<file path="config.mk">
export PLATFORM = ihp-sg13g2
export DESIGN_NAME = in_fft_fifo_ctrl_flat
export DESIGN_NICKNAME = d
export VERILOG_FILES = /design/src/rtl/in_fft_fifo_ctrl_if.sv /design/src/rtl/in_fft_fifo_ctrl.sv /design/src/flat_wrapper.sv
export SDC_FILE = /design/constraint.sdc
export NUM_CORES = 1
export LEC_CHECK = 0
export ABC_AREA = 0
export BUFFER_PORTS_ARGS = -buffer_cell sg13g2_buf_4
export CAP_MARGIN = 20
export CORE_AREA = 20 20 145 148
export DETAILED_ROUTE_END_ITERATION = 8
export DIE_AREA = 0 0 165 168
export PLACE_DENSITY = 0.39
export SYNTH_ARGS = -nofsm -noshare
export SYNTH_HDL_FRONTEND = slang
export SYNTH_SLANG_ARGS = --single-unit
</file>
<file path="constraint.sdc">
create_clock -name WR_CLK -period 3.9 [get_ports WR_CLK]
set_input_delay 1.17 -clock WR_CLK [delete_from_list [all_inputs] [get_ports WR_CLK]]
set_output_delay 1.17 -clock WR_CLK [all_outputs]
set_load 0.01 [all_outputs]
</file>
<file path="src/rtl/in_fft_fifo_ctrl_if.sv">
// -----------------------------------------------------------------------------
// in_fft_fifo_ctrl_if
// Bundles the sample-source handshake, FIFO control/status, butterfly pair
// handshake and frame status of the input-FIFO frame sequencer.
//   master : used by the controller (drives strobes, mode, status)
//   slave  : used by the environment (source, FIFO, butterfly engine)
// Parameter FCW sets the FRAME_CNT width and must match the controller.
// -----------------------------------------------------------------------------
interface in_fft_fifo_ctrl_if #(
   parameter int FCW = 16
);
   logic           ABORT;
   logic           S_VALID;
   logic           S_READY;
   logic           FIFO_WR_FULL;
   logic           FIFO_R_EMPTY;
   logic           FIFO_WR_INC;
   logic           FIFO_R_INC;
   logic           FIFO_BLOCK;
   logic           FIFO_RST;
   logic           PAIR_READY;
   logic           PAIR_VALID;
   logic           FRAME_DONE;
   logic           BUSY;
   logic [FCW-1:0] FRAME_CNT;

   modport master (
      input  ABORT, S_VALID, FIFO_WR_FULL, FIFO_R_EMPTY, PAIR_READY,
      output S_READY, FIFO_WR_INC, FIFO_R_INC, FIFO_BLOCK, FIFO_RST,
             PAIR_VALID, FRAME_DONE, BUSY, FRAME_CNT
   );

   modport slave (
      output ABORT, S_VALID, FIFO_WR_FULL, FIFO_R_EMPTY, PAIR_READY,
      input  S_READY, FIFO_WR_INC, FIFO_R_INC, FIFO_BLOCK, FIFO_RST,
             PAIR_VALID, FRAME_DONE, BUSY, FRAME_CNT
   );
endinterface

</file>
<file path="src/rtl/in_fft_fifo_ctrl.sv">
// -----------------------------------------------------------------------------
// in_fft_fifo_ctrl
// Frame sequencer for the iterative-FFT input FIFO. Loads N = 2^AWL samples in
// write mode, flips the FIFO to block (pair-read) mode, issues N/2 pair reads
// to the butterfly engine, pulses FRAME_DONE and returns to loading.
// Ports:
//   WR_CLK : clock for all logic
//   R_RST  : synchronous active-high reset
//   bus    : master modport of in_fft_fifo_ctrl_if (handshakes, FIFO control,
//            frame status)
// S_READY / FIFO_WR_INC / FIFO_R_INC are combinational; all other outputs are
// registered.
// -----------------------------------------------------------------------------
module in_fft_fifo_ctrl #(
   parameter int AWL = 8,
   parameter int FCW = 16
) (
   input  logic                 WR_CLK,
   input  logic                 R_RST,
   in_fft_fifo_ctrl_if.master   bus
);
   typedef enum logic [1:0] {S_LOAD, S_SWITCH, S_DRAIN, S_FLUSH} state_t;

   state_t         r_state, w_state_nxt;
   logic [AWL-1:0] r_wr_cnt, w_wr_cnt_nxt;
   logic [AWL-2:0] r_pair_cnt;
   logic           r_block, r_pair_valid, r_frame_done, r_busy, r_abort;
   logic [FCW-1:0] r_frame_cnt;
   logic           w_s_ready, w_wr_inc, w_r_inc, w_last_wr, w_last_pair;

   // ---------------- state register ----------------
   always_ff @(posedge WR_CLK) begin
      if (R_RST) r_state <= S_LOAD;
      else       r_state <= w_state_nxt;
   end

   // ---------------- next-state logic ----------------
   always_comb begin
      w_state_nxt = r_state;
      case (r_state)
         S_LOAD:   if (w_last_wr)   w_state_nxt = S_SWITCH;
         S_SWITCH:                  w_state_nxt = S_DRAIN;
         S_DRAIN:  if (w_last_pair) w_state_nxt = S_FLUSH;
         S_FLUSH:                   w_state_nxt = S_LOAD;
         default:                   w_state_nxt = S_LOAD;
      endcase
      // abort beats a coincident final sample / final pair: frame is dropped
      if (bus.ABORT) w_state_nxt = S_LOAD;
   end

   // ---------------- combinational outputs ----------------
   always_comb begin
      // r_abort marks the FIFO-reset cycle; no sample may land in it
      w_s_ready   = (r_state == S_LOAD) && !bus.FIFO_WR_FULL && !r_abort && !R_RST;
      w_wr_inc    = w_s_ready && bus.S_VALID;
      w_r_inc     = (r_state == S_DRAIN) && bus.PAIR_READY && !bus.FIFO_R_EMPTY && !R_RST;
      w_last_wr   = w_wr_inc && (r_wr_cnt == '1);
      w_last_pair = w_r_inc && (r_pair_cnt == '1);
      // counter wraps to 0 on the last sample by natural overflow
      w_wr_cnt_nxt = r_wr_cnt + AWL'(w_wr_inc);
   end

   // ---------------- counters and registered outputs ----------------
   always_ff @(posedge WR_CLK) begin
      if (R_RST) begin
         r_wr_cnt     <= '0;
         r_pair_cnt   <= '0;
         r_block      <= 1'b0;
         r_pair_valid <= 1'b0;
         r_frame_done <= 1'b0;
         r_frame_cnt  <= '0;
         r_busy       <= 1'b0;
         r_abort      <= 1'b0;
      end else begin
         r_abort <= bus.ABORT;
         if (bus.ABORT) begin
            r_wr_cnt     <= '0;
            r_pair_cnt   <= '0;
            r_block      <= 1'b0;
            r_pair_valid <= 1'b0;
            r_frame_done <= 1'b0;
            r_busy       <= 1'b0;
         end else begin
            r_wr_cnt     <= w_wr_cnt_nxt;
            r_pair_cnt   <= r_pair_cnt + (AWL-1)'(w_r_inc);
            // block mode held from SWITCH through FLUSH
            r_block      <= (w_state_nxt != S_LOAD);
            // FIFO read data appears one cycle after the strobe
            r_pair_valid <= w_r_inc;
            // entering FLUSH: done pulse and count land together
            r_frame_done <= w_last_pair;
            if (w_last_pair) r_frame_cnt <= r_frame_cnt + FCW'(1);
            r_busy       <= (w_state_nxt != S_LOAD) || (w_wr_cnt_nxt != '0);
         end
      end
   end

   assign bus.S_READY     = w_s_ready;
   assign bus.FIFO_WR_INC = w_wr_inc;
   assign bus.FIFO_R_INC  = w_r_inc;
   assign bus.FIFO_BLOCK  = r_block;
   assign bus.FIFO_RST    = R_RST | r_abort;
   assign bus.PAIR_VALID  = r_pair_valid;
   assign bus.FRAME_DONE  = r_frame_done;
   assign bus.BUSY        = r_busy;
   assign bus.FRAME_CNT   = r_frame_cnt;

endmodule

</file>
<file path="src/flat_wrapper.sv">
// flat-port wrapper written by rule: the top's interface ports become plain ports
module in_fft_fifo_ctrl_flat 
#(
   parameter int AWL = 8,
   parameter int FCW = 16
)
  (WR_CLK, R_RST, bus_ABORT, bus_S_VALID, bus_FIFO_WR_FULL, bus_FIFO_R_EMPTY, bus_PAIR_READY, bus_S_READY, bus_FIFO_WR_INC, bus_FIFO_R_INC, bus_FIFO_BLOCK, bus_FIFO_RST, bus_PAIR_VALID, bus_FRAME_DONE, bus_BUSY, bus_FRAME_CNT);
  in_fft_fifo_ctrl_if #(.FCW(FCW)) bus_i ();
  input  logic WR_CLK;
  input  logic R_RST;
  input wire logic [$bits(bus_i.ABORT)-1:0] bus_ABORT;
  input wire logic [$bits(bus_i.S_VALID)-1:0] bus_S_VALID;
  input wire logic [$bits(bus_i.FIFO_WR_FULL)-1:0] bus_FIFO_WR_FULL;
  input wire logic [$bits(bus_i.FIFO_R_EMPTY)-1:0] bus_FIFO_R_EMPTY;
  input wire logic [$bits(bus_i.PAIR_READY)-1:0] bus_PAIR_READY;
  output wire logic [$bits(bus_i.S_READY)-1:0] bus_S_READY;
  output wire logic [$bits(bus_i.FIFO_WR_INC)-1:0] bus_FIFO_WR_INC;
  output wire logic [$bits(bus_i.FIFO_R_INC)-1:0] bus_FIFO_R_INC;
  output wire logic [$bits(bus_i.FIFO_BLOCK)-1:0] bus_FIFO_BLOCK;
  output wire logic [$bits(bus_i.FIFO_RST)-1:0] bus_FIFO_RST;
  output wire logic [$bits(bus_i.PAIR_VALID)-1:0] bus_PAIR_VALID;
  output wire logic [$bits(bus_i.FRAME_DONE)-1:0] bus_FRAME_DONE;
  output wire logic [$bits(bus_i.BUSY)-1:0] bus_BUSY;
  output wire logic [$bits(bus_i.FRAME_CNT)-1:0] bus_FRAME_CNT;
  assign bus_i.ABORT = bus_ABORT;
  assign bus_i.S_VALID = bus_S_VALID;
  assign bus_i.FIFO_WR_FULL = bus_FIFO_WR_FULL;
  assign bus_i.FIFO_R_EMPTY = bus_FIFO_R_EMPTY;
  assign bus_i.PAIR_READY = bus_PAIR_READY;
  assign bus_S_READY = bus_i.S_READY;
  assign bus_FIFO_WR_INC = bus_i.FIFO_WR_INC;
  assign bus_FIFO_R_INC = bus_i.FIFO_R_INC;
  assign bus_FIFO_BLOCK = bus_i.FIFO_BLOCK;
  assign bus_FIFO_RST = bus_i.FIFO_RST;
  assign bus_PAIR_VALID = bus_i.PAIR_VALID;
  assign bus_FRAME_DONE = bus_i.FRAME_DONE;
  assign bus_BUSY = bus_i.BUSY;
  assign bus_FRAME_CNT = bus_i.FRAME_CNT;
  in_fft_fifo_ctrl #(.AWL(AWL), .FCW(FCW)) u_core (.WR_CLK(WR_CLK), .R_RST(R_RST), .bus(bus_i));
endmodule
</file>
==> impl_metrics.tcl <==
set metrics [dict create \
    outcome "completed" \
    hold_path_depth 2 \
    finalCritPeriodShare_pct 78.53 \
    fillers 1084 \
    slew_headroom_pct 80.46 \
    dr.pass1.iters 4 \
    synthMuxAreaShare_pct 7.663 \
    endpoint_kind "output pin" \
    ioPinCount 31 \
    syn_area_per_cell_um2 17.07 \
    synth-compound-area-share_pct 4.261 \
    critPathMaxFanout 8 \
    first_iter_violations 94 \
    swShare_pct 15.01 \
    rows 33 \
    wire_per_inst_um 23.06 \
    cpMostUsedCell "buf_4" \
    num_antenna_cells 0 \
    tns_ns 0 \
    syn-instance-count 222 \
    dieArea_um2 27720 \
    mostFrequentLayoutCells "buf_4 (39), dfrbpq_1 (38), tiehi (38), nor2_1 (30), inv_1 (20)" \
    die_y_um 168 \
    port_buffers 30 \
    syn_area_um2 3788 \
    insertion_delay_ns 0.23 \
    antenna_found_initial 0 \
    drt_wl_total_um 6942 \
    drv_fanout 0 \
    cts_setup_buffers 0 \
    ys_seq_area_share_pct 49.14 \
    synth_cell_type_count 31 \
    finClkSkew_ns 0.006022 \
    htreeDepth 3 \
    worstSetupStartpointType "input port" \
    register_area_um2 1862 \
    max_slew.worst_pin.slew_ns 0.4900 \
    tapCellCount 0 \
    synth_top_flop_cell "dfrbpq_1" \
    start_util_pct 24.34 \
    p_clk_share_pct 24.9 \
    cts_resized 0 \
    core-area_um2 15570 \
    yosysTopAreaCell "dfrbpq_1" \
    ys_warn_count 1 \
    clock_sinks 38 \
    synthSimpleGateAreaFrac_pct 30.17 \
    drive_gt1_share_pct 15.61 \
    r2r_cells 5 \
    p_comb_share_pct 3.1 \
    worstReg2RegStart "u_core.r_state[0]" \
    clk_pin_slew_ns 0.04 \
    slowest_delay_ns 0.19 \
    grt_overflow 0 \
    gp_congestion 0.4798 \
    grt_start_max_net_pins 9 \
    cellLeakagePower_nw 694.7 \
    p_sw_mw 0.1098 \
    clockBufferDepth 2 \
    max_freq_ghz 0.3265 \
    clockRootBuffer "buf_4" \
    finalHoldViolCount 0 \
    dp_hpwl_um 5279 \
    p_int_mw 0.6211 \
    viasPerCell 5.485 \
    synth.top_cells.by_area "dfrbpq_1 (49%), mux2_1 (7.7%), nor2_1 (5.7%), nor4_1 (4.0%), xnor2_1 (2.7%)" \
    grt_setup_unrepaired "false" \
    fin_ws_ns 0.8373 \
    r2r_slack_ns 2.41 \
    power_frac_seq_pct 72.0 \
    period_needed_ns 3.063 \
    multi_input_area_um2 1725 \
    hp-start "u_core.r_pair_cnt[2]" \
    ys_ff_latch 38 \
    slew_viol_final 0 \
    cp_cell_sequence "buf_4, buf_1, nand2b_2, nor3_1, buf_4" \
    min_path_type "reg2reg" \
    fin_nets 308 \
    required_ns 2.73 \
    cts_buffers 9 \
    drcViolationCount 0 \
    hold_end "u_core.r_pair_cnt[2]" \
    arrival_ns 1.89 \
    max-cap-violations 0 \
    grt_pass1_wl_um 11160 \
    pre_cts_slack_ns 0.8163 \
    syn_to_final_growth_pct 21.31 \
    vias 1651 \
    peakVddDrop_mv 1.995 \
    synth_comb_area_leader "simple AND/OR/NAND/NOR gates" \
    cpMaxStageDelayCell "nor3_1" \
    cts_tree "built" \
    grt_pass1_vias 1812 \
    die_width_um 165 \
    yosysTopAreaCellShare_pct 49.14 \
    setup_violations 0 \
    grt_use_total_pct 3.632 \
    powerDensity_nw_per_um2 159.2 \
    synth_xor_area_share_pct 3.448 \
    timing.rr.end "u_core.bus.FRAME_CNT[9]" \
    antenna_left 0 \
    hold_buffers 0 \
    final_common_cell "buf_4" \
    criticalPathCategory "in2out" \
]
## worst max-delay path: cells and delay by family
kind	cells	cell delay, ns
simple gates	2	0.36
buf+inv	3	0.35
## cells by family (layout without fill, tap and decap cells)
family,after synthesis,count (layout)
other,1,38
AOI/OAI and AO/OA,17,17
DFF,38,38
and+or+nand+nor,116,116
xor gates and xnor gates,9,9
muxes,16,16
buffers and inverters,25,67
## stage by stage
step / cells / hold WS (ns) / cell area, µm² / total power [mW] / util, %
final: 301 / 0.3371 / 4596 / 0.7316 / 29.52
after floorplan: 259 / 0.2999 / 4057 / 0.5463 / -
after detailed placement: 290 / 0.3268 / 4454 / 0.5561 / 28.61
after global routing: 301 / 0.3658 / 4596 / 0.7596 / 29.52
after CTS: 301 / 0.3403 / 4596 / 0.7426 / 29.52
after global placement: 290 / 0.3239 / 4454 / 0.5561 / 28.61
## cell usage after synthesis, types with 2 or more instances
cell / count
xnor2_1: 7
nand3_1: 9
or4_1: 4
o21ai_1: 7
xor2_1: 2
or3_1: 2
nand4_1: 7
nand2b_2: 2
nand2b_1: 4
nor2_1: 30
nor3_1: 7
mux2_1: 16
or2_1: 6
nand2_1: 9
dfrbpq_1: 38
and4_1: 2
nand3b_1: 4
a21oi_1: 7
buf_1: 5
nor4_1: 14
nor4_2: 4
inv_1: 18
a22oi_1: 2
nor2b_1: 9
## layout make-up
| cell class | count | area share, % |
|---|---|---|
| inverter | 18 | 2.132 |
| multi-input combinational | 158 | 37.54 |
| timing repair buffer | 38 | 10.74 |
| clock inverter | 2 | 0.2369 |
| clock buffer | 9 | 2.842 |
| sequential | 38 | 40.51 |
| tie | 38 | 6.001 |
## state kept, by name, indices dropped and copies added, names as in the netlist
signal and count:
u_core.bus.BUSY 1, u_core.bus.FIFO_BLOCK 1, u_core.bus.FRAME_CNT 16, u_core.bus.FRAME_DONE 1, u_core.bus.PAIR_VALID 1, u_core.r_abort 1, u_core.r_pair_cnt 7, u_core.r_state 2
u_core.r_wr_cnt 8
## routing by layer
metal	routed length (µm)	GRT usage [%]
Metal5	0	0
Metal4	0	0
Metal3	3242	6.162
Metal2	3699	8.581
## power groups by stage
stage,registers (mW),logic (mW),clock network (mW)
2_1_floorplan,0.534,0.0126,0
3_3_place_gp,0.534,0.0223,0
3_5_place_dp,0.534,0.0223,0
4_1_cts,0.526,0.0224,0.194
5_1_grt,0.526,0.0257,0.208
6_report,0.527,0.0224,0.182
## worst max-delay path by stage
| stage | slack, ns | depth (start not counted) | to | startpoint |
|---|---|---|---|---|
| floorplan | 1.01 | 4 | bus_FIFO_WR_INC | R_RST |
| global placement | 0.85 | 5 | bus_FIFO_R_INC | R_RST |
| detailed placement | 0.82 | 5 | bus_FIFO_R_INC | R_RST |
| CTS | 0.81 | 5 | bus_FIFO_R_INC | R_RST |
| global route | 0.74 | 5 | bus_FIFO_R_INC | R_RST |
| finish | 0.84 | 5 | bus_FIFO_R_INC | R_RST |
Power figures use the tool's default switching activity.
